**src/rtl/free_list_ckpt_ctrl_pkg.sv**
```systemverilog
// Shared rename-stage definitions for the free-list checkpoint controller.
//
// Contents:
//   N, NUM_SCALAR_BITS     - superscalar retire width and its count width
//   PHYS_REG_SZ_R10K       - number of physical registers (free-list width)
//   PHYS_REG_IDX           - physical register index type
//   CKPT_DEPTH, CKPT_ID_BITS, CKPT_ID - default checkpoint geometry
//   CKPT_ENTRY             - one checkpoint slot {valid, free_list}
//   ckpt_state_e           - controller FSM states
package free_list_ckpt_ctrl_pkg;

  localparam int unsigned N                 = 2;
  localparam int unsigned NUM_SCALAR_BITS   = $clog2(N + 1);
  localparam int unsigned PHYS_REG_SZ_R10K  = 64;
  localparam int unsigned PHYS_REG_IDX_BITS = $clog2(PHYS_REG_SZ_R10K);

  typedef logic [PHYS_REG_IDX_BITS-1:0] PHYS_REG_IDX;

  localparam int unsigned CKPT_DEPTH   = 4;
  localparam int unsigned CKPT_ID_BITS = $clog2(CKPT_DEPTH);

  typedef logic [CKPT_ID_BITS-1:0] CKPT_ID;

  typedef struct packed {
    logic                        valid;
    logic [PHYS_REG_SZ_R10K-1:0] free_list;
  } CKPT_ENTRY;

  typedef enum logic [0:0] {
    StIdle,
    StRestore
  } ckpt_state_e;

endpackage

```
**src/rtl/free_list_ckpt_ctrl_retire_bitvec_decode.sv**
```systemverilog
// Retire bit-vector decode (retire_bitvec_decode) for the checkpoint controller.
// Turns the T_old indices retiring this cycle into a one-hot OR vector over the
// physical register file. Only entries 0..num_retiring_valid-1 contribute.
//
// Ports:
//   phys_reg_retiring  in  [N] PHYS_REG_IDX  retiring T_old indices
//   num_retiring_valid in  NUM_SCALAR_BITS   count of valid leading entries
//   retire_vec         out PHYS_REG_SZ_R10K  OR of one-hot(index) over valid entries
module free_list_ckpt_ctrl_retire_bitvec_decode
  import free_list_ckpt_ctrl_pkg::*;
(
  input  PHYS_REG_IDX                 phys_reg_retiring [N],
  input  logic [NUM_SCALAR_BITS-1:0]  num_retiring_valid,
  output logic [PHYS_REG_SZ_R10K-1:0] retire_vec
);

  always_comb begin
    retire_vec = '0;
    for (int unsigned i = 0; i < N; i++) begin
      if (NUM_SCALAR_BITS'(i) < num_retiring_valid) begin
        retire_vec[phys_reg_retiring[i]] = 1'b1;
      end
    end
  end

endmodule

```
**src/rtl/free_list_ckpt_ctrl.sv**
```systemverilog
// Branch checkpoint controller for the R10K rename-stage free list.
//
// Holds up to CKPT_DEPTH age-ordered free-list snapshots in a circular buffer
// (head = oldest, tail = next to allocate). Every live snapshot keeps ORing in
// registers freed by retirement so that a restore hands FreddyList a list that
// already includes everything retired since the branch dispatched. A mispredict
// drives a one-cycle restore pulse with the snapshot and the set of squashed
// slots (the mispredicted slot and everything younger).
//
// Ports:
//   clock, reset          single rising-edge clock, synchronous active-high reset
//   ckpt_req              dispatch has a branch this cycle
//   ckpt_free_list        free list just after the branch's own allocation
//   ckpt_grant / ckpt_id  combinational accept and the slot given to the branch
//   ckpt_mask             live-checkpoint vector (state after the previous edge)
//   full                  no slot free (state after the previous edge)
//   phys_reg_retiring     retiring T_old indices, num_retiring_valid of them valid
//   resolve_valid/_id/_mispredict  branch resolution from execute
//   free_list_restore     registered snapshot for FreddyList
//   restore_flag          registered one-cycle restore pulse
//   squash_mask           registered slots killed by the restore
//   ckpt_count            occupancy, only with FREE_LIST_CKPT_DEBUG_EN
//
// Build option: define FREE_LIST_CKPT_DEBUG_EN to add the ckpt_count port and a
// check that a grant is never issued while full.
module free_list_ckpt_ctrl
  import free_list_ckpt_ctrl_pkg::*;
#(
  parameter int unsigned CKPT_DEPTH   = free_list_ckpt_ctrl_pkg::CKPT_DEPTH,
  parameter int unsigned CKPT_ID_BITS = $clog2(CKPT_DEPTH)
) (
  input  logic                        clock,
  input  logic                        reset,
  input  logic                        ckpt_req,
  input  logic [PHYS_REG_SZ_R10K-1:0] ckpt_free_list,
  output logic                        ckpt_grant,
  output logic [CKPT_ID_BITS-1:0]     ckpt_id,
  output logic [CKPT_DEPTH-1:0]       ckpt_mask,
  output logic                        full,
  input  PHYS_REG_IDX                 phys_reg_retiring [N],
  input  logic [NUM_SCALAR_BITS-1:0]  num_retiring_valid,
  input  logic                        resolve_valid,
  input  logic [CKPT_ID_BITS-1:0]     resolve_id,
  input  logic                        resolve_mispredict,
  output logic [PHYS_REG_SZ_R10K-1:0] free_list_restore,
  output logic                        restore_flag,
  output logic [CKPT_DEPTH-1:0]       squash_mask
`ifdef FREE_LIST_CKPT_DEBUG_EN
  ,
  output logic [CKPT_ID_BITS:0]       ckpt_count
`endif
);

  // Pointers carry one extra wrap bit so full and empty are distinguishable.
  typedef logic [CKPT_ID_BITS:0] ptr_t;

  ckpt_state_e state_q;
  CKPT_ENTRY   entry_q [CKPT_DEPTH];
  ptr_t        head_q;
  ptr_t        tail_q;

  logic [PHYS_REG_SZ_R10K-1:0] retire_vec;

  ptr_t                    occupancy;
  logic [CKPT_DEPTH-1:0]   valid_vec;
  logic [CKPT_DEPTH-1:0]   squash_vec;
  logic [CKPT_ID_BITS-1:0] head_idx;
  logic [CKPT_ID_BITS-1:0] tail_idx;
  logic [CKPT_ID_BITS-1:0] k_off;
  logic [CKPT_ID_BITS-1:0] slot_off;
  logic                    resolve_hit;
  logic                    mispredict_req;
  logic                    mispredict_accept;
  logic                    correct_accept;
  logic                    head_advance;

  free_list_ckpt_ctrl_retire_bitvec_decode u_retire_decode (
    .phys_reg_retiring  (phys_reg_retiring),
    .num_retiring_valid (num_retiring_valid),
    .retire_vec         (retire_vec)
  );

  always_comb begin
    head_idx  = head_q[CKPT_ID_BITS-1:0];
    tail_idx  = tail_q[CKPT_ID_BITS-1:0];
    occupancy = tail_q - head_q;

    valid_vec = '0;
    for (int unsigned i = 0; i < CKPT_DEPTH; i++) begin
      valid_vec[i] = entry_q[i].valid;
    end

    resolve_hit       = resolve_valid & valid_vec[resolve_id];
    mispredict_req    = resolve_hit & resolve_mispredict;
    mispredict_accept = mispredict_req & (state_q == StIdle);
    correct_accept    = resolve_hit & ~resolve_mispredict & (state_q == StIdle);

    // Holes left by out-of-order resolves are reclaimed one per cycle.
    head_advance = (head_q != tail_q) & ~valid_vec[head_idx];

    // Age position of the mispredicted slot; everything at or past it up to the
    // tail is younger and gets squashed.
    k_off      = resolve_id - head_idx;
    slot_off   = '0;
    squash_vec = '0;
    for (int unsigned i = 0; i < CKPT_DEPTH; i++) begin
      slot_off      = CKPT_ID_BITS'(i) - head_idx;
      squash_vec[i] = ({1'b0, slot_off} >= {1'b0, k_off}) && ({1'b0, slot_off} < occupancy);
    end
  end

  assign full       = (occupancy == ptr_t'(CKPT_DEPTH));
  assign ckpt_mask  = valid_vec;
  assign ckpt_grant = ckpt_req & ~full & (state_q == StIdle) & ~mispredict_req;
  assign ckpt_id    = tail_idx;

  always_ff @(posedge clock) begin
    if (reset) begin
      state_q           <= StIdle;
      head_q            <= '0;
      tail_q            <= '0;
      restore_flag      <= 1'b0;
      free_list_restore <= '0;
      squash_mask       <= '0;
      for (int unsigned i = 0; i < CKPT_DEPTH; i++) begin
        entry_q[i] <= '0;
      end
    end else begin
      restore_flag <= 1'b0;

      for (int unsigned i = 0; i < CKPT_DEPTH; i++) begin
        if (entry_q[i].valid) begin
          entry_q[i].free_list <= entry_q[i].free_list | retire_vec;
        end
      end

      if (head_advance) begin
        head_q <= head_q + ptr_t'(1);
      end

      // The tail slot is never valid when a grant is possible, so this does
      // not collide with the retire merge above.
      if (ckpt_grant) begin
        entry_q[tail_idx] <= '{valid: 1'b1, free_list: ckpt_free_list | retire_vec};
        tail_q            <= tail_q + ptr_t'(1);
      end

      if (correct_accept) begin
        entry_q[resolve_id].valid <= 1'b0;
      end

      unique case (state_q)
        StIdle: begin
          if (mispredict_accept) begin
            state_q           <= StRestore;
            restore_flag      <= 1'b1;
            free_list_restore <= entry_q[resolve_id].free_list | retire_vec;
            squash_mask       <= squash_vec;
            tail_q            <= head_q + {1'b0, k_off};
            for (int unsigned i = 0; i < CKPT_DEPTH; i++) begin
              if (squash_vec[i]) begin
                entry_q[i].valid <= 1'b0;
              end
            end
          end
        end
        StRestore: begin
          state_q <= StIdle;
        end
      endcase
    end
  end

`ifdef FREE_LIST_CKPT_DEBUG_EN
  assign ckpt_count = occupancy;

  grant_never_full_a: assert property (@(posedge clock) disable iff (reset)
    !(ckpt_grant && full));
`endif

endmodule

```
**config.mk**
```make
export PLATFORM = ihp-sg13g2
export DESIGN_NAME = free_list_ckpt_ctrl
export DESIGN_NICKNAME = d
export VERILOG_FILES = /design/src/rtl/free_list_ckpt_ctrl_pkg.sv /design/src/rtl/free_list_ckpt_ctrl_retire_bitvec_decode.sv /design/src/rtl/free_list_ckpt_ctrl.sv
export SDC_FILE = /design/constraint.sdc
export NUM_CORES = 1
export LEC_CHECK = 0
export ABC_AREA = 1
export BUFFER_PORTS_ARGS = -buffer_cell sg13g2_buf_2
export CAP_MARGIN = 15
export CELL_PAD_IN_SITES_DETAIL_PLACEMENT = 1
export CELL_PAD_IN_SITES_GLOBAL_PLACEMENT = 2
export CORE_MARGIN = 22
export CORE_UTILIZATION = 39
export DETAILED_ROUTE_END_ITERATION = 16
export MAX_ROUTING_LAYER = Metal4
export PLACE_DENSITY = 0.83
export RECOVER_POWER = 100
export SETUP_SLACK_MARGIN = 0.4
export SLEW_MARGIN = 5
export SYNTH_ARGS = -nofsm -noshare
export SYNTH_HDL_FRONTEND = slang
export SYNTH_SLANG_ARGS = --single-unit
```
**constraint.sdc**
```tcl
create_clock -name clock -period 1.9 [get_ports clock]
set_clock_uncertainty 0.1 [all_clocks]
set_input_delay 0.095 -clock clock [delete_from_list [all_inputs] [get_ports clock]]
set_output_delay 0.095 -clock clock [all_outputs]
set_load 0.02 [all_outputs]
```
==> results of run 1 <==
## metrics by stage
stage          TNS [ps]  area [um2]  std cells
2_1_floorplan         0       40400       3149
3_5_place_dp      -6310       41800       3405
5_1_grt           -4330       50500       3642
4_1_cts               0       47900       3592
3_3_place_gp      -1380       41800       3405
6_report              0       50500       3642
## layer usage
metal   vias up  share of wire  track usage
Metal5        -              0            -
Metal4        0          0.043      0.00204
Metal3      627           0.45        0.190
Metal2    10200           0.51        0.276
Metal1    10800              -            -
## power by group through the flow
stage	combinational (W)	sequential [W]	clock (W)
detailed placement	0.00224	0.0103	0
global route	0.00339	0.0103	0.00700
CTS	0.00271	0.0103	0.00673
finish	0.00313	0.0103	0.00671
global placement	0.00217	0.0103	0
floorplan	0.00155	0.0103	0
## cell type report
class                      instances  area [um2]  share of cell area
clock buffer                      57        2590              0.0512
clock inverter                     1        5.44            0.000108
inverter                         405        2230              0.0442
multi-input combinational       1777       16400               0.324
sequential                       335       16400               0.325
tie                              335        2430              0.0482
timing repair buffer             732       10400               0.207
## worst max path at each step
stage                                           to                   start  cells past startpoint  slack (ps)
after global placement     entry_q[1][4]$_DFFE_PP_    tail_q[0]$_SDFF_PP0_                     15         -60
after floorplan           entry_q[1][63]$_DFFE_PP_    tail_q[0]$_SDFF_PP0_                     16         390
after CTS                 entry_q[1][24]$_DFFE_PP_  head_q[1]$_SDFFE_PP0P_                     15         140
after detailed placement   entry_q[1][4]$_DFFE_PP_           resolve_id[0]                     17        -100
after global routing      entry_q[0][61]$_DFFE_PP_    tail_q[1]$_SDFF_PP0_                     19        -100
final                     entry_q[0][61]$_DFFE_PP_    tail_q[1]$_SDFF_PP0_                     19           1
## worst max-delay path: cells and delay by family, from the launching register on
kind / cells / cell delay [ps]
DFF: 1 / 210
buffers and inverters: 8 / 610
and+or+nand+nor: 10 / 790
AOI/OAI and AO/OA: 1 / 50
## cell families (layout without fill, tap and decap cells)
kind of cell    after synthesis  after routing
simple gates               1052           1052
compound gates              719            719
buf+inv                     702           1195
flops                       335            335
xor+xnor                      6              6
other cells                   1            335
## sequential cells by signal, indices dropped and copies added, names as in the netlist
signal / cells
restore_flag: 1
squash_mask: 4
tail_q: 3
entry_q: 260
head_q: 3
free_list_restore: 64
## cells in the final DEF (no fill, tap or decap), drive strengths merged, types with 4 or more instances in the layout
master,synthesis,final
and2,31,31
nor2b,22,22
dfrbpq,335,335
nand2b,4,4
a21oi,335,335
a22oi,196,196
nor3,61,61
dlygate4sd3,0,66
nor2,263,263
o21ai,186,186
inv,405,406
nand3b,16,16
nand3,275,275
tiehi,1,335
buf,297,723
nand2,376,376
## what timing repair did
action | CTS | global route
setup endpoints to repair | 322 | 332
hold buffers | 66 | 0
pin swaps | 40 | 60
setup buffers | 63 | 50
gates resized for setup | 250 | 244
hold endpoints to repair | 98 | 0
==> reports/qor.txt, run 1 <==
Post-route setup slack: 0.988 ps
Tot GR Track Use: 0.159
Crit Path Category: flop to flop
Post-synth cell types: 33
Drt first pass iters: 5
HP Start: ckpt_free_list[6]
Switch Pwr: 0.00429 W
IO buf count: 161
Synthesized instance count: 2815
Final count of pins violating max slew: 0
Compound-Gate Fraction of Synth Area: 0.182
Simple-gate portion of the synthesized area: 0.233
Hold EP: entry_q[0][6]$_DFFE_PP_
Hold WS: 30.2 ps
Flop2flop setup slack: 1 ps
RSZ-0062 raised after global routing: true
Count leader, synth: inv_1
Post-DP HPWL: 88500 um
XOR/XNOR share of the synthesized area: 0.00230
Layout cell share with drive strength beyond 1: 0.160
Main combinational cell family by area after synthesis: simple AND/OR/NAND/NOR gates
Minimum clock period after layout: 1900 ps
CTS Sinks: 335
Wirelength per Cell: 31.9 um
Num rows: 82
Top cell type's share of synthesized area: 0.433
Arrival time at the worst endpoint: 1970 ps
I/O pin total: 162
FMAX: 0.527 GHz
Initial DRC Count: 1212
Metal3 wire length: 52400 um
Die H: 356 um
Final total power: 0.0201 W
Hold Vio Cnt, Final: 0
Largest net degree at the start of global routing: 9
Max stage delay on crit path: 210 ps
Root Buffer: buf_16
Power Internal: 0.0158 W
TritonCTS clock tree: built
DIE WIDTH: 356 um
Sw Share: 0.214
Global-route wire length before repair: 169000 um
Critical-path cell list: inv_4 -> nand2_2 -> nand2_2 -> inv_2 -> nand4_1 -> buf_4 -> nand2_2 -> nor2_2 -> nand2_2 -> buf_1 -> nor2_2 -> nand2_2 -> buf_1 -> buf_8 -> buf_8 -> buf_8 -> nor2_1 -> a21oi_1 -> nand2_1
Routed wl Metal4: 4930 um
Predominant post-synthesis flop cell: dfrbpq_1
Num CTS Buffers: 51
Clock latency on the worst-skew pair: 290 ps
Core region area: 96600 um2
Layout overhead on the synthesized area: 33.1%
Actual slew at the worst max-slew pin: 524 ps
Clock buffer depth: 3
Comb pwr share: 0.156
Final wirelength: 116000 um
Max_slew headroom: 0.791
Starting Density: 0.393
Leak: 2880 nW
Synth cell count leaders: 398 x inv_1, 335 x dfrbpq_1, 334 x a21oi_1
Clk pwr share: 0.334
Overflow after GRT: 0
Post-Syn Area: 37900 um2
# setup viols final: 0
CP max stage cell: dfrbpq_2
Finished Core Util: 0.523
Worst Reg2Reg Path Length in Cells: 19
Vias in the first global route: 22400
Crit-path max FO: 5
Vias: 21600
Seq/Total Area, Yosys: 0.433
H-tree levels: 3
Post-synthesis mux area share: 0
Top post-synthesis cells by area: dfrbpq_1 43%, a21oi_1 8.0%, nand3_1 6.6%
# DRC: 0
Wire length on Metal2: 58600 um
Max Cap Viol: 0
Sequential share of power: 0.511
Class of the worst hold path: input port to flop
Max-fanout violation count: 0
Worst VDD drop: 13500 uV
Leading area contributor after synthesis: dfrbpq_1
Power Dens Cells: 398 nW/um2
Reg-to-reg startpoint: tail_q[1]$_SDFF_PP0_
Status: complete, no violations
Critical Path RT: 1970 ps
Post-Syn Area per Cell: 13.5 um2
Clock Pin Slew Worst Setup and Hold Paths: 30 ps
Most frequent CP cell: nand2_2
Routed Antenna Nets: 0
RR Endpoint: entry_q[0][61]$_DFFE_PP_
Drt via density: 5.93
Worst setup SP type: flop
Fin nets: 3722
Flops & latches, synth: 335
Final period util: 0.999
Initial antenna violation count: 0
Yosys warnings: 1
Antenna fix cells: 0
Total die area: 127000 um2
Hold Crit Depth: 5
Filler cell count in the final layout: 6773
Crit path capture type: flop
RD Place Congestion: 0.650
Setup WS pre-CTS: -102 ps
Tap Cells: 0
No activity file was read; power rests on OpenSTA's default activity.
==> run 2, diff against run 1 <==
--- a/config.mk
+++ b/config.mk
@@ -13,7 +13,6 @@
 export CORE_MARGIN = 22
 export CORE_UTILIZATION = 39
 export DETAILED_ROUTE_END_ITERATION = 16
-export MAX_ROUTING_LAYER = Metal4
 export PLACE_DENSITY = 0.83
 export RECOVER_POWER = 100
 export SETUP_SLACK_MARGIN = 0.4
==> reports/qor.txt, run 2 (synthesis results as in run 1) <==
CTS Sinks: 335 (unchanged)
Clock Pin Slew Worst Setup and Hold Paths: 30 ps (about the same)
Most frequent cells in the layout: 397 x inv_1, 366 x buf_1, 335 x tiehi, 329 x dfrbpq_1, 310 x a21oi_1
Arrival time at the worst endpoint: 1940 ps (-30 ps)
Failing checks: setup timing
Routed Antenna Nets: 0 (unchanged)
Leak: 2880 nW (+0.11%)
Global-route wire length before repair: 169000 um (-0.29%)
Final wirelength: 116000 um (-0.10%)
# setup viols final: 1 (+1)
Crit Path Category: flop to flop
Post-route setup slack: -1.87 ps (-2.86 ps)
FMAX: 0.526 GHz (-0.15%)
CP top delay family: simple AND/OR/NAND/NOR gates
Clock latency on the worst-skew pair: 290 ps (about the same)
Core region area: 96600 um2 (unchanged)
CP max stage cell: dfrbpq_2
Final count of pins violating max slew: 0 (unchanged)
RSZ-0062 raised after global routing: true
Setup TNS: -1.87 ps (-1.87 ps)
Wirelength per Cell: 31.8 um (about the same)
Class of the worst hold path: input port to flop
Hold WS: 30.1 ps (-0.130 ps)
Worst VDD drop: 9260 uV (-31%)
I/O pin total: 162 (unchanged)
# DRC: 0 (unchanged)
Drt first pass iters: 5 (unchanged)
Starting Density: 0.393 (unchanged)
Actual slew at the worst max-slew pin: 511 ps (-13.2 ps)
Die H: 356 um (unchanged)
Worst setup SP type: flop
Initial DRC Count: 1195 (-1.4%)
Max Cap Viol: 0 (unchanged)
Layout overhead on the synthesized area: 32.7%
Buf/Inv on CP: 6 (-2)
Antenna fix cells: 0 (unchanged)
IO buf count: 161 (unchanged)
Overflow after GRT: 0 (unchanged)
Biggest regs: entry_q x260, free_list_restore x64, squash_mask x4
Most common cell after layout, fill and taps aside: inv_1
Num rows: 82 (unchanged)
Vias in the first global route: 22300 (-0.64%)
Critical-path cell list: inv_4 -> nand2_2 -> nand2_2 -> inv_2 -> nand4_1 -> buf_4 -> nand2_2 -> nor2_2 -> nand2_2 -> a21oi_2 -> nand2_2 -> buf_8 -> buf_1 -> buf_4 -> and2_1 -> nor3_1
TritonCTS clock tree: built
Max_slew headroom: 0.796 (+0.00526)
Total die area: 127000 um2 (unchanged)
DIE WIDTH: 356 um (unchanged)
Initial antenna violation count: 0 (unchanged)
Hold Vio Cnt, Final: 0 (unchanged)
Num CTS Buffers: 51 (unchanged)
Root Buffer: buf_16
RD Place Congestion: 0.532 (-18%)
Minimum clock period after layout: 1900 ps (+2.86 ps)
Max FFs per register: 260 (unchanged)
Drt via density: 5.94 (+0.13%)
Crit path capture type: flop
Final period util: 1.00 (+0.00151)
Post-DP HPWL: 88500 um (unchanged)
Filler cell count in the final layout: 6795 (+0.32%)
Largest net degree at the start of global routing: 9 (unchanged)
Critical Path RT: 1940 ps (-30 ps)
Fin nets: 3720 (-0.054%)
Vias: 21600 (+0.079%)
Crit-path max FO: 5 (unchanged)
Max stage delay on crit path: 210 ps (about the same)
Power Dens Cells: 399 nW/um2 (+0.14%)
Tot GR Track Use: 0.115 (-0.0438)
Layout cell share with drive strength beyond 1: 0.157 (-0.00238)
Register with the most flip-flops: entry_q
Most frequent CP cell: nand2_2
Max-fanout violation count: 0 (unchanged)
Tap Cells: 0 (unchanged)
H-tree levels: 3 (unchanged)
Status: complete, but fails checks
Final total power: 0.0201 W (-0.15%)
Clock buffer depth: 3 (unchanged)
[run 2: final timing paths]
path                                                     to                   startpoint  cells after the start  slack [ps]
worst max-delay path               entry_q[1][63]$_DFFE_PP_         tail_q[1]$_SDFF_PP0_                     16          -2
worst min-delay path                entry_q[0][6]$_DFFE_PP_            ckpt_free_list[6]                      5          30
worst max register to register     entry_q[1][63]$_DFFE_PP_         tail_q[1]$_SDFF_PP0_                     16          -2
worst min register to register  squash_mask[2]$_SDFFE_PP0P_  squash_mask[2]$_SDFFE_PP0P_                      2         200
[run 2: per-layer routing]
metal   up-vias  wire (um)  track usage  share of wire
Metal5        -         33            0        0.00028
Metal3      620      52200        0.191           0.45
Metal2    10200      58900        0.276           0.51
Metal4        2       4710      0.00177          0.041
Metal1    10800          -            -              -
[run 2: layout make-up]
| type | count | area [um2] | share of cell area |
|---|---|---|---|
| Timing Repair Buffer | 730 | 10300 | 0.206 |
| Multi-Input combinational cell | 1777 | 16300 | 0.324 |
| Clock buffer | 57 | 2590 | 0.0514 |
| Tie cell | 335 | 2430 | 0.0483 |
| Clock inverter | 1 | 5.44 | 0.000108 |
| Sequential cell | 335 | 16400 | 0.326 |
| Inverter | 405 | 2230 | 0.0443 |
[run 2: power breakdown]
group,total (W),switching (W),internal (W)
clock,0.00670,0.00233,0.00436
combinational,0.00311,0.00180,0.00131
sequential,0.0103,0.000151,0.0101
[run 2: what timing repair did]
action,CTS,global route
hold endpoints to repair,98,0
resized for setup,250,230
pin swaps,40,58
setup buffers,63,48
setup endpoints to repair,322,332
hold buffers,66,0
[run 2: stage by stage]
step / worst slack (ps) / instances / utilization / cell area [um2]
after detailed placement: -102 / 3405 / 0.433 / 41800
after global placement: -58.2 / 3405 / 0.433 / 41800
after CTS: 142 / 3592 / 0.496 / 47900
after global routing: -117 / 3640 / 0.521 / 50300
after floorplan: 394 / 3149 / - / 40400
final: -1.87 / 3640 / 0.521 / 50300
[run 2: worst min-delay path: cells and delay by family]
kind                   cells  cell delay, ps
AO/OA/AOI/OAI              1              30
buffers and inverters      1              70
AND/OR/NAND/NOR            3             170
